File: src/rtl/gesture_stabilizer_pkg.sv
// ============================================================================
// Module   : gesture_stabilizer_pkg
// Brief    : Shared state encodings, gesture constants and the finger-count clamp.
// Revision : 1.0 - initial release
// ============================================================================
`default_nettype none

package gesture_stabilizer_pkg;

  typedef enum logic [1:0] {
    S_NOHAND = 2'd0,
    S_TRACK  = 2'd1,
    S_LOCKED = 2'd2
  } state_e;

  localparam logic [2:0] GESTURE_HOME = 3'd0;
  localparam logic [2:0] MAX_FINGERS  = 3'd5;

  // The upstream counter can report 6 or 7 on noisy frames; a hand has five fingers.
  function automatic logic [2:0] clamp_count(input logic [2:0] raw);
    return (raw > MAX_FINGERS) ? MAX_FINGERS : raw;
  endfunction

endpackage

`default_nettype wire

File: src/rtl/gesture_cmd_slot.sv
// ============================================================================
// Module   : gesture_cmd_slot
// Brief    : Single-entry valid/ready command register; latest load wins and an
//            unaccepted command being replaced raises a one-cycle overwrite pulse.
// Revision : 1.0 - initial release
// ============================================================================
`default_nettype none

module gesture_cmd_slot (
  input  logic       clk,
  input  logic       rst_n,
  input  logic       load,
  input  logic [2:0] load_gesture,
  input  logic       load_hand,
  input  logic       cmd_ready,
  output logic       cmd_valid,
  output logic [2:0] cmd_gesture,
  output logic       cmd_hand,
  output logic       cmd_overwrite
);

  logic       valid_q,     valid_d;
  logic [2:0] gesture_q,   gesture_d;
  logic       hand_q,      hand_d;
  logic       overwrite_q, overwrite_d;

  always_comb begin
    valid_d     = valid_q;
    gesture_d   = gesture_q;
    hand_d      = hand_q;
    overwrite_d = 1'b0;
    if (load) begin
      // A load in the transfer cycle means the old command was taken, not lost.
      valid_d     = 1'b1;
      gesture_d   = load_gesture;
      hand_d      = load_hand;
      overwrite_d = valid_q & ~cmd_ready;
    end else if (valid_q && cmd_ready) begin
      valid_d = 1'b0;
    end
  end

  always_ff @(posedge clk) begin
    if (!rst_n) begin
      valid_q     <= 1'b0;
      gesture_q   <= 3'd0;
      hand_q      <= 1'b0;
      overwrite_q <= 1'b0;
    end else begin
      valid_q     <= valid_d;
      gesture_q   <= gesture_d;
      hand_q      <= hand_d;
      overwrite_q <= overwrite_d;
    end
  end

  assign cmd_valid     = valid_q;
  assign cmd_gesture   = gesture_q;
  assign cmd_hand      = hand_q;
  assign cmd_overwrite = overwrite_q;

endmodule

`default_nettype wire

File: src/rtl/gesture_stabilizer.sv
// ============================================================================
// Module   : gesture_stabilizer
// Brief    : Debounces per-frame finger counts into arm commands and reports hand
//            loss. Optional frame watchdog enabled by defining FRAME_TIMEOUT_EN.
// Revision : 1.0 - initial release
// ============================================================================
`default_nettype none

module gesture_stabilizer
  import gesture_stabilizer_pkg::*;
#(
  parameter int unsigned STABLE_FRAMES  = 4,
  parameter int unsigned LOST_FRAMES    = 8
`ifdef FRAME_TIMEOUT_EN
  , parameter int unsigned TIMEOUT_CYCLES = 2000000
`endif
) (
  input  logic       clk,
  input  logic       rst_n,
  input  logic [2:0] finger_count,
  input  logic       count_valid,
  input  logic       hand_detected,
  input  logic       cmd_ready,
  output logic       cmd_valid,
  output logic [2:0] cmd_gesture,
  output logic       cmd_hand,
  output logic       gesture_locked,
  output logic       cmd_overwrite,
  output logic       timeout_flag
);

  localparam logic [3:0] RUN_MAX  = 4'(STABLE_FRAMES);
  localparam logic [7:0] LOST_MAX = 8'(LOST_FRAMES);

  state_e     state_q,     state_d;
  logic [2:0] candidate_q, candidate_d;
  logic [2:0] locked_q,    locked_d;
  logic [3:0] run_cnt_q,   run_cnt_d;
  logic [7:0] lost_cnt_q,  lost_cnt_d;
  logic       load;
  logic [2:0] load_gesture;
  logic       load_hand;
  logic [2:0] count_c;

`ifdef FRAME_TIMEOUT_EN
  localparam logic [31:0] WD_MAX = 32'(TIMEOUT_CYCLES);
  logic [31:0] wd_q, wd_d;
  logic        timeout_q, timeout_d;
`endif

  assign count_c = clamp_count(finger_count);

  always_comb begin
    state_d      = state_q;
    candidate_d  = candidate_q;
    locked_d     = locked_q;
    run_cnt_d    = run_cnt_q;
    lost_cnt_d   = lost_cnt_q;
    load         = 1'b0;
    load_gesture = GESTURE_HOME;
    load_hand    = 1'b0;
`ifdef FRAME_TIMEOUT_EN
    wd_d         = wd_q;
    timeout_d    = timeout_q;
`endif

    if (count_valid) begin
      if (hand_detected) begin
        lost_cnt_d = 8'd0;
        if (count_c == candidate_q) begin
          run_cnt_d = (run_cnt_q == RUN_MAX) ? run_cnt_q : run_cnt_q + 4'd1;
        end else begin
          candidate_d = count_c;
          run_cnt_d   = 4'd1;
        end
        if (state_q == S_NOHAND) state_d = S_TRACK;
        // Run saturates, so an unchanged locked gesture never re-issues.
        if (run_cnt_d == RUN_MAX && (state_q != S_LOCKED || candidate_d != locked_q)) begin
          state_d      = S_LOCKED;
          locked_d     = candidate_d;
          load         = 1'b1;
          load_gesture = candidate_d;
          load_hand    = 1'b1;
        end
      end else begin
        run_cnt_d = 4'd0;
        if (lost_cnt_q != LOST_MAX) begin
          lost_cnt_d = lost_cnt_q + 8'd1;
          if (lost_cnt_d == LOST_MAX) begin
            state_d      = S_NOHAND;
            candidate_d  = GESTURE_HOME;
            load         = 1'b1;
            load_gesture = GESTURE_HOME;
            load_hand    = 1'b0;
          end
        end
      end
`ifdef FRAME_TIMEOUT_EN
      wd_d      = 32'd0;
      timeout_d = 1'b0;
    end else if (wd_q != WD_MAX) begin
      wd_d = wd_q + 32'd1;
      if (wd_d == WD_MAX) begin
        // Stalled camera: treat as lost now, with lost_cnt saturated so frames don't re-home.
        timeout_d   = 1'b1;
        state_d     = S_NOHAND;
        candidate_d = GESTURE_HOME;
        run_cnt_d   = 4'd0;
        lost_cnt_d  = LOST_MAX;
        if (state_q == S_LOCKED) begin
          load         = 1'b1;
          load_gesture = GESTURE_HOME;
          load_hand    = 1'b0;
        end
      end
`endif
    end
  end

  always_ff @(posedge clk) begin
    if (!rst_n) begin
      state_q     <= S_NOHAND;
      candidate_q <= GESTURE_HOME;
      locked_q    <= GESTURE_HOME;
      run_cnt_q   <= 4'd0;
      lost_cnt_q  <= 8'd0;
    end else begin
      state_q     <= state_d;
      candidate_q <= candidate_d;
      locked_q    <= locked_d;
      run_cnt_q   <= run_cnt_d;
      lost_cnt_q  <= lost_cnt_d;
    end
  end

`ifdef FRAME_TIMEOUT_EN
  always_ff @(posedge clk) begin
    if (!rst_n) begin
      wd_q      <= 32'd0;
      timeout_q <= 1'b0;
    end else begin
      wd_q      <= wd_d;
      timeout_q <= timeout_d;
    end
  end
  assign timeout_flag = timeout_q;
`else
  assign timeout_flag = 1'b0;
`endif

  assign gesture_locked = (state_q == S_LOCKED);

  gesture_cmd_slot u_cmd_slot (
    .clk           (clk),
    .rst_n         (rst_n),
    .load          (load),
    .load_gesture  (load_gesture),
    .load_hand     (load_hand),
    .cmd_ready     (cmd_ready),
    .cmd_valid     (cmd_valid),
    .cmd_gesture   (cmd_gesture),
    .cmd_hand      (cmd_hand),
    .cmd_overwrite (cmd_overwrite)
  );

endmodule

`default_nettype wire

File: config.mk
export PLATFORM = asap7
export DESIGN_NAME = gesture_stabilizer
export DESIGN_NICKNAME = d
export VERILOG_FILES = /design/src/rtl/gesture_stabilizer_pkg.sv /design/src/rtl/gesture_cmd_slot.sv /design/src/rtl/gesture_stabilizer.sv
export SDC_FILE = /design/constraint.sdc
export NUM_CORES = 1
export LEC_CHECK = 0
export ABC_AREA = 0
export BUFFER_PORTS_ARGS = -buffer_cell BUFx4_ASAP7_75t_R
export CAP_MARGIN = 15
export CORE_ASPECT_RATIO = 1.2
export CORE_MARGIN = 1
export CORE_UTILIZATION = 45
export CORNER = TC
export DETAILED_ROUTE_END_ITERATION = 6
export GPL_ROUTABILITY_DRIVEN = 0
export HOLD_SLACK_MARGIN = 12.0
export PLACE_DENSITY = 0.71
export SLEW_MARGIN = 20
export SYNTH_ARGS = -nofsm -noshare
export SYNTH_HDL_FRONTEND = slang
export SYNTH_HIERARCHICAL = 1
export SYNTH_MINIMUM_KEEP_SIZE = 0
export SYNTH_SLANG_ARGS = --single-unit
File: constraint.sdc
# times in ps, capacitances in fF
create_clock -name clk -period 430 [get_ports clk]
set_input_delay 21.5 -clock clk [delete_from_list [all_inputs] [get_ports clk]]
set_output_delay 21.5 -clock clk [all_outputs]
set_load 0.5 [all_outputs]
Yosys cells after proc, flatten, opt, wreduce, memory -nomap -nowiden
Cells that the tools add are included.

Bits in latches: 0. Bits in read-only memories: 0. Output and inout port bits: 8. Bits of input ports: 8. Bits in writable memories: 0. Memories kept: 0. Word-level logic and storage cells: 66. Bits in registers: 26.

Eq/ne operators: 9. Magnitude comparators: 1. Reductions and logical operators: 12. Bitwise operators: 2. Shifts and indexed selects: 0. Multiply operators: 0. Div/mod/pow operators: 0. Mux-type cells: 31. $add $sub $neg: 2.

Operators by type and width (number): two-way mux 3 bit (10); two-way mux 4 bit (5); two-way mux 8 bit (2); two-way mux 2 bit (5); two-way mux 1 bit (9); adder 8 x 1 -> 8 bit (second input constant) (1); == test 4 x 3 -> 1 bit (second input constant) (2); == test 8 x 4 -> 1 bit (second input constant) (1); != test 8 x 4 -> 1 bit (second input constant) (1); AND reduction 3 bit (2); nonzero test 2 bit (3); adder 4 x 1 -> 4 bit (second input constant) (1); AND reduction 2 bit (2); AND reduction 4 bit (1); == test 3 bit (1); greater-than comparator 3 bit (second input constant) (1); != test 3 x 1 -> 1 bit (second input constant) (1); != test 3 bit (1); == test 2 bit (second input constant) (1); logical AND 1 bit (2); logical NOT 2 bit (1); != test 2 bit (second input constant) (1); bitwise AND 1 bit (1); logical OR 1 bit (1); inverter 1 bit (1).

Longest topological paths before layout
Gate-level depths: netlist of the first run.

Depth in word-level cells: 13. Depth in mapped cells: 9. Mapped depth without buffers: 8.

Hierarchy
Netlist of the first run, hierarchy kept.

Modules (own cells, without submodules): gesture_stabilizer (cells an instance 161, times used 1, area an instance 19.523 um^2, seq. area each 5.832 um^2); gesture_cmd_slot (cells an instance 28, times used 1, area an instance 3.543 um^2, seq. area each 1.750 um^2).

Worst setup path before layout of the first run
Ideal clock, no wire load.

Kind: reg-to-reg. Start point: reg candidate_q[0]. End point: reg u_cmd_slot.gesture_q[1], in the netlist u_cmd_slot/cmd_gesture[1]. Path buffers: 0. Arrival: 312.6 ps. Stages on the path, launching flop included: 9. Clock period less this slack: 330.1 ps. Setup slack: 99.9 ps. Library setup time: 17.5 ps. Data required time: 412.5 ps. Cell sequence: DFFHQNx1 -> XNOR2x2 -> OR4x1 -> AO221x1 -> OR3x2 -> INVx5 -> AND3x2 -> AND2x2 -> OA21x2.

Word-level cells in the longest chain between the ends: 10. Elaborated cells between the ends (all ways): 17. Classes of those cells: eq/ne (3); mux (12); reduce/logical (2).

Ends and longest elaborated chain: start: declaration (line gesture_stabilizer.sv:36) `logic [2:0] candidate_q, candidate_d;`; start signal: assignment (line gesture_stabilizer.sv:129) `candidate_q <= candidate_d;`; == test 3 bit (line gesture_stabilizer.sv:70) `if (count_c == candidate_q) begin`; two-way mux 3 bit (line gesture_stabilizer.sv:70); two-way mux 3 bit (line gesture_stabilizer.sv:68) `if (hand_detected) begin`; two-way mux 3 bit (line gesture_stabilizer.sv:67) `if (count_valid) begin`; != test 3 bit (line gesture_stabilizer.sv:78) `if (run_cnt_d == RUN_MAX && (state_q != S_LOCKED || candidate_d != locked_q)) begin`; logical OR 1 bit (line gesture_stabilizer.sv:78); logical AND 1 bit (line gesture_stabilizer.sv:78); two-way mux 3 bit * (line gesture_stabilizer.sv:78); two-way mux 3 bit * (line gesture_stabilizer.sv:68); two-way mux 3 bit * (line gesture_stabilizer.sv:67); via load_gesture[1] (line gesture_stabilizer.sv:41) `logic [2:0] load_gesture;`; end signal: assignment (line gesture_cmd_slot.sv:51) `gesture_q <= gesture_d;`; end: declaration (line gesture_cmd_slot.sv:23) `logic [2:0] gesture_q, gesture_d;`.

The timed path passes the listed nets; every way through them passes the cells marked *. The select of a mux whose other input is x is not followed. A chain may end at the register's enable or synchronous reset.

Worst setup path in the final report of the first run
Start point: reg candidate_q[0]. End point: reg u_cmd_slot.overwrite_q, in the netlist u_cmd_slot/cmd_overwrite.

Word-level cells in the longest chain between the ends: 11. Elaborated cells between the ends (all ways): 15. Classes of those cells: eq/ne (3); mux (9); reduce/logical (3).

Ends and longest elaborated chain: == test 3 bit (line gesture_stabilizer.sv:70); two-way mux 3 bit (line gesture_stabilizer.sv:70); two-way mux 3 bit (line gesture_stabilizer.sv:68); two-way mux 3 bit (line gesture_stabilizer.sv:67); != test 3 bit (line gesture_stabilizer.sv:78); logical OR 1 bit (line gesture_stabilizer.sv:78); logical AND 1 bit * (line gesture_stabilizer.sv:78); two-way mux 1 bit * (line gesture_stabilizer.sv:78); two-way mux 1 bit * (line gesture_stabilizer.sv:68); two-way mux 1 bit * (line gesture_stabilizer.sv:67); via load (line gesture_stabilizer.sv:40) `logic load;`; AND reduction 2 bit (no source line) *; end signal: assignment (line gesture_cmd_slot.sv:53) `overwrite_q <= overwrite_d;`; end: declaration (line gesture_cmd_slot.sv:25) `logic overwrite_q, overwrite_d;`.

Marks and branches as above.

==> impl_metrics.toml, run 1 <==
[outcome]
status = "complete, no violations"

[worst_setup_path]
worst-path-max-fanout = 10
crit_chain = "XNOR2x2, OR4x1, AO221x1, AO221x2, INVx1, AND3x1, BUFx2"
path_delay_family = "simple AND/OR/NAND/NOR gates"
worst_path_max_delay_cell = "DFFHQNx1"
start_kind = "flop"
end_kind = "flop"
max_stage_delay_ps = 75
cp.arrival_ps = 397
criticalPathCategory = "flop to flop"
path_buf_inv = 2
crit_required_ps = 470

[power_and_ir_drop]
p_clk_share_pct = 23.5
power.density_nw_per_um2 = 4600
p_leak_nw = 23.0
p_comb_share_pct = 13.6
p_int_w = 0.0000870
ir_drop_v = 0.00123
pwr-share-seq_pct = 62.9
fin_total_pwr_w = 0.000117
p_sw_w = 0.0000304
switching_share_pct = 25.9

[synthesis]
synth-main-ff-cell = "DFFHQNx1"
synth_warnings = 33
synthesis.area_um2 = 23.1
synth.distinct_cells = 34
synth.net_count = 197
async_reset_ff_share_pct = 0
synthesis.area_per_instance_um2 = 0.122
synth.yosys.seq_area_share_pct = 32.9
ys_ff_latch = 26
netlist_instances = 189

[grt]
grt_max_degree = 29
grt_pass1_vias = 1580
overflow = 0
grt_pass1_wl_um = 687
grt.total_usage_pct = 6.38

[cts]
cts_buffers = 3
cts_root_buf = "BUFx2"
cts_tree = "built"
h-tree-depth = 1
clk_pin_slew_ps = 41
cts_resized = 0
clockBufferDepth = 2
cts.sinks = 26
clock_latency_ps = 50

[hold_path]
hp-class = "input pin to flop"

[layout]
nFillCells = 265
multi_input_area_um2 = 13.1
seqCellArea_um2 = 7.58
area_growth_syn_to_layout_pct = 10.7
drive_above_1_share_pct = 36.9
nets = 208
antenna_cells = 0

[route]
drc_errors = 0
wl_per_cell_um = 1.59
vias = 1648
drtIter0Drc = 43
final_antenna_net_count = 0
via_per_inst = 6.49
routed_wl_um = 404
first_pass_iters = 3

[sta]
period_needed_ps = 357
setup_viol = 0
final-hold-violation-count = 0
fin_tns_setup_ps = 0
relSlewSlack_pct = 73.2
grt_setup_unrepaired = "no"
final-max-slew-violation-count = 0
fmax_mhz = 2800
worst_pin_slew_ps = 85.7
final.period_utilization_pct = 83.0
fin_skew_ps = 4.45

[floorplanning]
initial_core_util_pct = 47.1
ios = 16
core_area_um2 = 49.0
dieArea_um2 = 84.0
die_h_um = 9.84
dieWidth_um = 8.54
num_rows = 28

[placement]
io_buffers = 14
detailed_place_hpwl_um = 307

[flow_run]
maxCapViolations = 0
power by group through the flow:
stage	registers, W	logic, W	clock network [W]
final	0.0000738	0.0000160	0.0000276
after global routing	0.0000739	0.0000168	0.0000307
after CTS	0.0000738	0.0000160	0.0000287
after detailed placement	0.0000771	0.0000155	0
after global placement	0.0000771	0.0000152	0
after floorplan	0.0000764	0.0000140	0
sequential cells by signal (all words and copies together) (netlist names):
name	cells
lost_cnt_q	8
run_cnt_q	4
candidate_q	3
locked_q	3
u_cmd_slot/cmd_gesture	3
state_q	2
u_cmd_slot/cmd_hand	1
u_cmd_slot/cmd_overwrite	1
u_cmd_slot/cmd_valid	1
cell usage in the layout, fill, tap and decap left out, types with 3 or more instances in the layout:
| cell | Yosys | layout |
|---|---|---|
| AND2x2 | 15 | 15 |
| AND3x1 | 6 | 6 |
| AND4x1 | 5 | 5 |
| AND5x1 | 4 | 4 |
| AO21x1 | 8 | 8 |
| AO32x1 | 3 | 3 |
| AOI21x1 | 3 | 3 |
| BUFx2 | 9 | 7 |
| BUFx4 | 0 | 14 |
| DFFHQNx1 | 26 | 26 |
| INVx1 | 26 | 26 |
| NAND2x1 | 3 | 3 |
| NOR2x1 | 12 | 12 |
| OA211x2 | 7 | 7 |
| OA21x2 | 17 | 17 |
| OAI21x1 | 8 | 8 |
| OR2x2 | 3 | 3 |
| OR3x1 | 4 | 4 |
| OR4x1 | 5 | 5 |
| XNOR2x2 | 3 | 3 |
worst paths after layout:
check                  from                  endpoint  slack, ps  cells past startpoint
max          candidate_q[0]  u_cmd_slot/cmd_overwrite         73                      7
min             count_valid             lost_cnt_q[5]         16                      3
max reg2reg  candidate_q[0]  u_cmd_slot/cmd_overwrite         73                      7
min reg2reg      state_q[0]                state_q[0]         68                      2
metrics by stage:
step	utilization (%)	setup slack (ps)	instances	instance area, um^2	hold slack (ps)
floorplan	-	99.9	189	23.1	24.1
global placement	51.1	84.1	247	25.0	58.5
detailed placement	51.1	76.5	247	25.0	57.8
CTS	52.1	73.7	254	25.5	15.3
global route	52.1	59.3	254	25.5	14.4
finish	52.1	73.0	254	25.5	16.2
synth_stat cells, drive strengths merged, types with 4 or more instances:
| cell | number | area (um^2) |
|---|---|---|
| NOR2 | 12 | 1.05 |
| INV | 27 | 1.24 |
| AND2 | 15 | 1.31 |
| BUF | 12 | 1.09 |
| OR4 | 5 | 0.510 |
| OAI21 | 8 | 0.933 |
| AND4 | 5 | 0.510 |
| AO21 | 8 | 0.700 |
| AND5 | 4 | 0.467 |
| AND3 | 7 | 0.627 |
| DFFHQN | 26 | 7.58 |
| OA21 | 17 | 1.74 |
| OA211 | 7 | 0.816 |
| OR3 | 5 | 0.452 |
final cells by class:
| class | count | share of cell area, % |
|---|---|---|
| Tie cell | 1 | 0.171 |
| Multi-Input combinational cell | 123 | 51.3 |
| Inverter | 27 | 4.85 |
| Clock buffer | 3 | 0.856 |
| Tap cell | 56 | 6.39 |
| Timing Repair Buffer | 18 | 6.74 |
| Sequential cell | 26 | 29.7 |
worst min-delay path, delay by kind of cell:
family	cells	cell delay (ps)
AO/OA/AOI/OAI	2	36
buffers and inverters	1	29
layer usage:
layer / vias up / global-route usage (%) / wire length, um
M1: 676 / - / -
M2: 859 / 13.9 / 143
M3: 101 / 13.3 / 211
M4: 12 / 1.70 / 38
M5: 0 / 1.96 / 10
M6: 0 / 0 / 0
M7: - / 0 / 0
kinds of logic after synthesis:
kind of cell    Yosys count  share of synthesized area, %
simple gates             63                          26.0
other cells               1                         0.190
compound gates           55                          27.3
xor+xnor                  5                          3.48
flops                    26                          32.9
buf+inv                  39                          10.1
repair_timing:
item	CTS	global route
setup buffers	0	0
hold buffers	4	0
hold endpoints to repair	7	0
Note: power is estimated with default switching activity, not from simulation.
==> run 2: changes to the inputs <==
- clock period: 430 -> 370 ps (I/O delays scaled with it)
==> run 2 against run 1 <==
  * Register-to-register slack lost 45 ps
  * Utilization grew 0.60 points
  * Count of clock-buffer cells in the layout grew 1
  * Fmax increased by 4.4%
==> impl_metrics.toml, run 2 (synthesis gave the netlist of run 1 again) <==
[worst_setup_path]
r2r-start = "candidate_q[0]"
r2r_cells = 7
criticalPathCategory = "flop to flop"
start_kind = "flop"
worst-path-max-fanout = 10
reg2reg_to = "u_cmd_slot/cmd_overwrite"
end_kind = "flop"
crit_required_ps = 411
cp.arrival_ps = 383
rrSetupSlack_ps = 28

[cts]
clock_latency_ps = 50
clockBufferDepth = 2
h-tree-depth = 1
cts_tree = "built"
cts_buffers = 3
cts_root_buf = "BUFx2"
cts.sinks = 26
clk_pin_slew_ps = 44

[grt]
overflow = 0
grt.total_usage_pct = 6.14
grt_pass1_vias = 1636
grt_pass1_wl_um = 684
grt_max_degree = 29

[route]
via_per_inst = 6.55
wl_m3_um = 225
top_layer = "M5"
drc_errors = 0
vias = 1684
wl_per_cell_um = 1.55
m2Wirelength_um = 137
final_antenna_net_count = 0
drtIter0Drc = 43
first_pass_iters = 2
routed_wl_um = 399
wl_m4_um = 29

[hold_path]
hp-class = "input pin to flop"
min_path_cells = 3
worstHoldStart = "count_valid"
holdPathEnd = "lost_cnt_q[7]"

[power_and_ir_drop]
power.density_nw_per_um2 = 5540
p_leak_nw = 23.5
ir_drop_v = 0.00144

[layout]
nFillCells = 268
largest_register_ffs = 8
final_cell_mix = "INVx1, DFFHQNx1, OA21x2, AND2x2, BUFx4"
drive_above_1_share_pct = 37.8
area_growth_syn_to_layout_pct = 12.0
nets = 210
reg.largest.list = "lost_cnt_q: 8 flops, run_cnt_q: 4 flops"
max_flop_register = "lost_cnt_q"
antenna_cells = 0

[sta]
period_needed_ps = 342
final-max-slew-violation-count = 0
worst_pin_slew_ps = 87.7
relSlewSlack_pct = 72.6
fmax_mhz = 2920
final.period_utilization_pct = 92.5
grt_setup_unrepaired = "no"
final-hold-violation-count = 0
fin_tns_setup_ps = 0
setup_viol = 0
fin_skew_ps = 4.23
holdWs_ps = 12.5

[floorplanning]
core_area_um2 = 49.0
die_h_um = 9.84
dieArea_um2 = 84.0
dieWidth_um = 8.54
initial_core_util_pct = 47.1
ios = 16
num_rows = 28

[placement]
detailed_place_hpwl_um = 310
io_buffers = 14

[flow_run]
maxCapViolations = 0

[outcome]
status = "complete, no violations"
[run 2: cell types whose count changed in the layout (fill, tap and decap cells not counted)]
cell,before,now
BUFx3,0,2
BUFx4f,0,1
[run 2: cell type report]
| type | instances | area [um^2] | area share (%) |
|---|---|---|---|
| Multi-Input combinational cell | 123 | 13.1 | 50.7 |
| Sequential cell | 26 | 7.58 | 29.3 |
| Timing Repair Buffer | 20 | 1.90 | 7.34 |
| Tap cell | 56 | 1.63 | 6.32 |
| Inverter | 27 | 1.24 | 4.80 |
| Clock buffer | 4 | 0.335 | 1.30 |
| Tie cell | 1 | 0.0437 | 0.169 |
[run 2: worst max-delay path by stage]
| stage | from | endpoint | slack, ps |
|---|---|---|---|
| after floorplan | candidate_q[0] | u_cmd_slot/cmd_gesture[1] | 40 |
| after global placement | candidate_q[0] | u_cmd_slot/cmd_gesture[2] | 37 |
| after detailed placement | candidate_q[0] | u_cmd_slot/cmd_gesture[2] | 31 |
| after CTS | candidate_q[0] | u_cmd_slot/cmd_overwrite | 28 |
| after global routing | lost_cnt_q[0] | u_cmd_slot/cmd_gesture[2] | 17 |
| final | candidate_q[0] | u_cmd_slot/cmd_overwrite | 28 |
[run 2: through the flow]
step,cells,worst slack (ps),cell area [um^2],power [W],utilization (%)
finish,257,27.9,25.8,0.000143,52.7
global route,257,16.7,25.8,0.000147,52.7
CTS,257,28.4,25.8,0.000143,52.7
detailed placement,249,30.8,25.2,0.000108,51.5
global placement,249,37.0,25.2,0.000108,51.5
floorplan,189,39.9,23.1,0.000105,-
[run 2: worst max-delay path: stages (launching register included)]
cell	delay, ps
DFFHQNx1	75
XNOR2x2	42
OR4x1	41
AO221x1	39
AO221x2	41
INVx1	38
AND3x1	36
BUFx2	18
[run 2: metal layers]
| metal | vias to the layer above | GRT usage, % |
|---|---|---|
| M1 | 681 | - |
| M6 | 0 | 0 |
| M3 | 79 | 14.3 |
| M4 | 7 | 1.39 |
| M7 | - | 0 |
| M5 | 0 | 1.31 |
| M2 | 917 | 12.3 |
[run 2: report_power, final]
group | internal [W] | total (W) | switching, W
logic | 0.00000888 | 0.0000190 | 0.0000101
registers | 0.0000839 | 0.0000857 | 0.00000180
clock network | 0.0000134 | 0.0000384 | 0.0000251
[run 2: timing repair]
item                                   in CTS  in global routing
hold buffers                                4                  0
resized for setup                           0                  0
setup buffers                               0                  0
endpoints found under the hold margin      14                  0
==> run 3: changes to the inputs <==
- CTS_BUF_LIST: default -> BUFx4_ASAP7_75t_R BUFx8_ASAP7_75t_R
==> run 3 against run 2 <==
  * Critical path depth unchanged
  * Combinational power about the same
  * Flip-flop and latch count unchanged
  * Design area up 0.56%
  * Hold slack better by 1.3 ps
  * Count of clock-buffer cells in the layout unchanged
  * Critical path type unchanged
  * Largest power group unchanged
==> impl_metrics.toml, run 3 (synthesis gave the netlist of run 1 again) <==
[outcome]
status = "complete, no violations"

[layout]
nFillCells = 269
reg.largest.list = "lost_cnt_q: 8 flops, run_cnt_q: 4 flops"
nets = 210
antenna_cells = 0
largest_register_ffs = 8
max_flop_register = "lost_cnt_q"
final_cell_mix = "INVx1, DFFHQNx1, OA21x2, BUFx4, AND2x2"
fin_area_um2 = 26.0
area_growth_syn_to_layout_pct = 12.6
drive_above_1_share_pct = 37.8

[worst_setup_path]
r2r_cells = 7
crit_cells = 7
cp.arrival_ps = 383
r2r-start = "candidate_q[0]"
criticalPathCategory = "flop to flop"
worst_path_max_delay_cell = "DFFHQNx1"
end_kind = "flop"
rrSetupSlack_ps = 31
path_delay_family = "compound AO/OA/AOI/OAI gates"
max_stage_delay_ps = 71
reg2reg_to = "u_cmd_slot/cmd_overwrite"
cp-startpoint = "candidate_q[0]"
cp-endpoint = "u_cmd_slot/cmd_overwrite"
start_kind = "flop"
crit_chain = "XNOR2x2, OR4x1, AO221x1, AO221x2, INVx1, AND3x1, BUFx2"
path_buf_inv = 2
crit_required_ps = 414
worst-path-max-fanout = 10

[route]
wl_per_cell_um = 1.57
vias = 1698
final_antenna_net_count = 0
drc_errors = 0
routed_wl_um = 404
via_per_inst = 6.61
first_pass_iters = 2
drtIter0Drc = 36

[floorplanning]
initial_core_util_pct = 47.1
dieWidth_um = 8.54
ios = 16
core_area_um2 = 49.0
dieArea_um2 = 84.0
num_rows = 28
die_h_um = 9.84

[cts]
cts.sinks = 26
cts_root_buf = "BUFx4"
clockBufferDepth = 2
clk_pin_slew_ps = 27
cts_setup_buffers = 0
holdBufCountCts = 4
h-tree-depth = 1
cts_tree = "built"
clock_latency_ps = 54
cts_buffers = 3
cts_resized = 0

[hold_path]
hp-class = "input pin to flop"

[grt]
grt_pass1_vias = 1631
overflow = 0
grt_max_degree = 29
grt.total_usage_pct = 6.24
grt_pass1_wl_um = 685

[sta]
relSlewSlack_pct = 72.6
holdWs_ps = 13.8
fin_tns_setup_ps = 0
fin_skew_ps = 2.56
grt_setup_unrepaired = "no"
final.period_utilization_pct = 91.6
final-hold-violation-count = 0
worst_pin_slew_ps = 87.7
fmax_mhz = 2950
final-max-slew-violation-count = 0
fin_ws_ps = 31.0
setup_viol = 0
period_needed_ps = 339

[flow_run]
maxCapViolations = 0

[placement]
io_buffers = 14
detailed_place_hpwl_um = 310
post-place-ws_ps = 30.8
placed_area_um2 = 25.2

[power_and_ir_drop]
p_leak_nw = 23.8
fin_total_pwr_w = 0.000154
ir_drop_v = 0.00144
power.density_nw_per_um2 = 5930
## run 3: cell count changes in the layout (fill, tap and decap cells not counted)
| cell | delta |
|---|---|
| BUFx2 | -3 |
| BUFx4 | +3 |
| BUFx4f | -1 |
| BUFx8 | +1 |
## run 3: how the worst min path moves through the flow
stage | start | to | slack, ps | cells past startpoint
after floorplan | rst_n | u_cmd_slot/cmd_overwrite | 21 | 1
after global placement | cmd_ready | u_cmd_slot/cmd_overwrite | 56 | 3
after detailed placement | cmd_ready | u_cmd_slot/cmd_overwrite | 57 | 3
after CTS | count_valid | lost_cnt_q[7] | 14 | 3
after global routing | count_valid | lost_cnt_q[7] | 14 | 3
final | count_valid | lost_cnt_q[7] | 14 | 3
## run 3: tightest hold or removal path, delay by kind of cell
kind,cells,cell delay [ps]
compound gates,2,37
buf+inv,1,29
## run 3: final cells by class
| type | count | area (um^2) | share of cell area [%] |
|---|---|---|---|
| Inverter | 27 | 1.24 | 4.77 |
| Timing Repair Buffer | 20 | 1.90 | 7.30 |
| Sequential cell | 26 | 7.58 | 29.2 |
| Clock buffer | 4 | 0.481 | 1.85 |
| Tie cell | 1 | 0.0437 | 0.168 |
| Multi-Input combinational cell | 123 | 13.1 | 50.4 |
| Tap cell | 56 | 1.63 | 6.29 |
## run 3: through the flow
step,util [%],instances
finish,53.0,257
floorplan,-,189
global placement,51.5,249
global route,53.0,257
detailed placement,51.5,249
CTS,53.0,257
## run 3: power by group
group	internal, W	total, W	switching [W]
clock	0.0000238	0.0000490	0.0000251
combinational	0.00000888	0.0000190	0.0000101
sequential	0.0000842	0.0000860	0.00000181
## run 3: routing by layer
| metal | global-route usage, % | vias to the layer above | wire [um] |
|---|---|---|---|
| M1 | - | 681 | - |
| M2 | 12.4 | 925 | 139 |
| M3 | 14.3 | 82 | 226 |
| M4 | 1.39 | 10 | 28 |
| M5 | 1.76 | 0 | 9 |
| M6 | 0 | 0 | 0 |
| M7 | 0 | - | 0 |
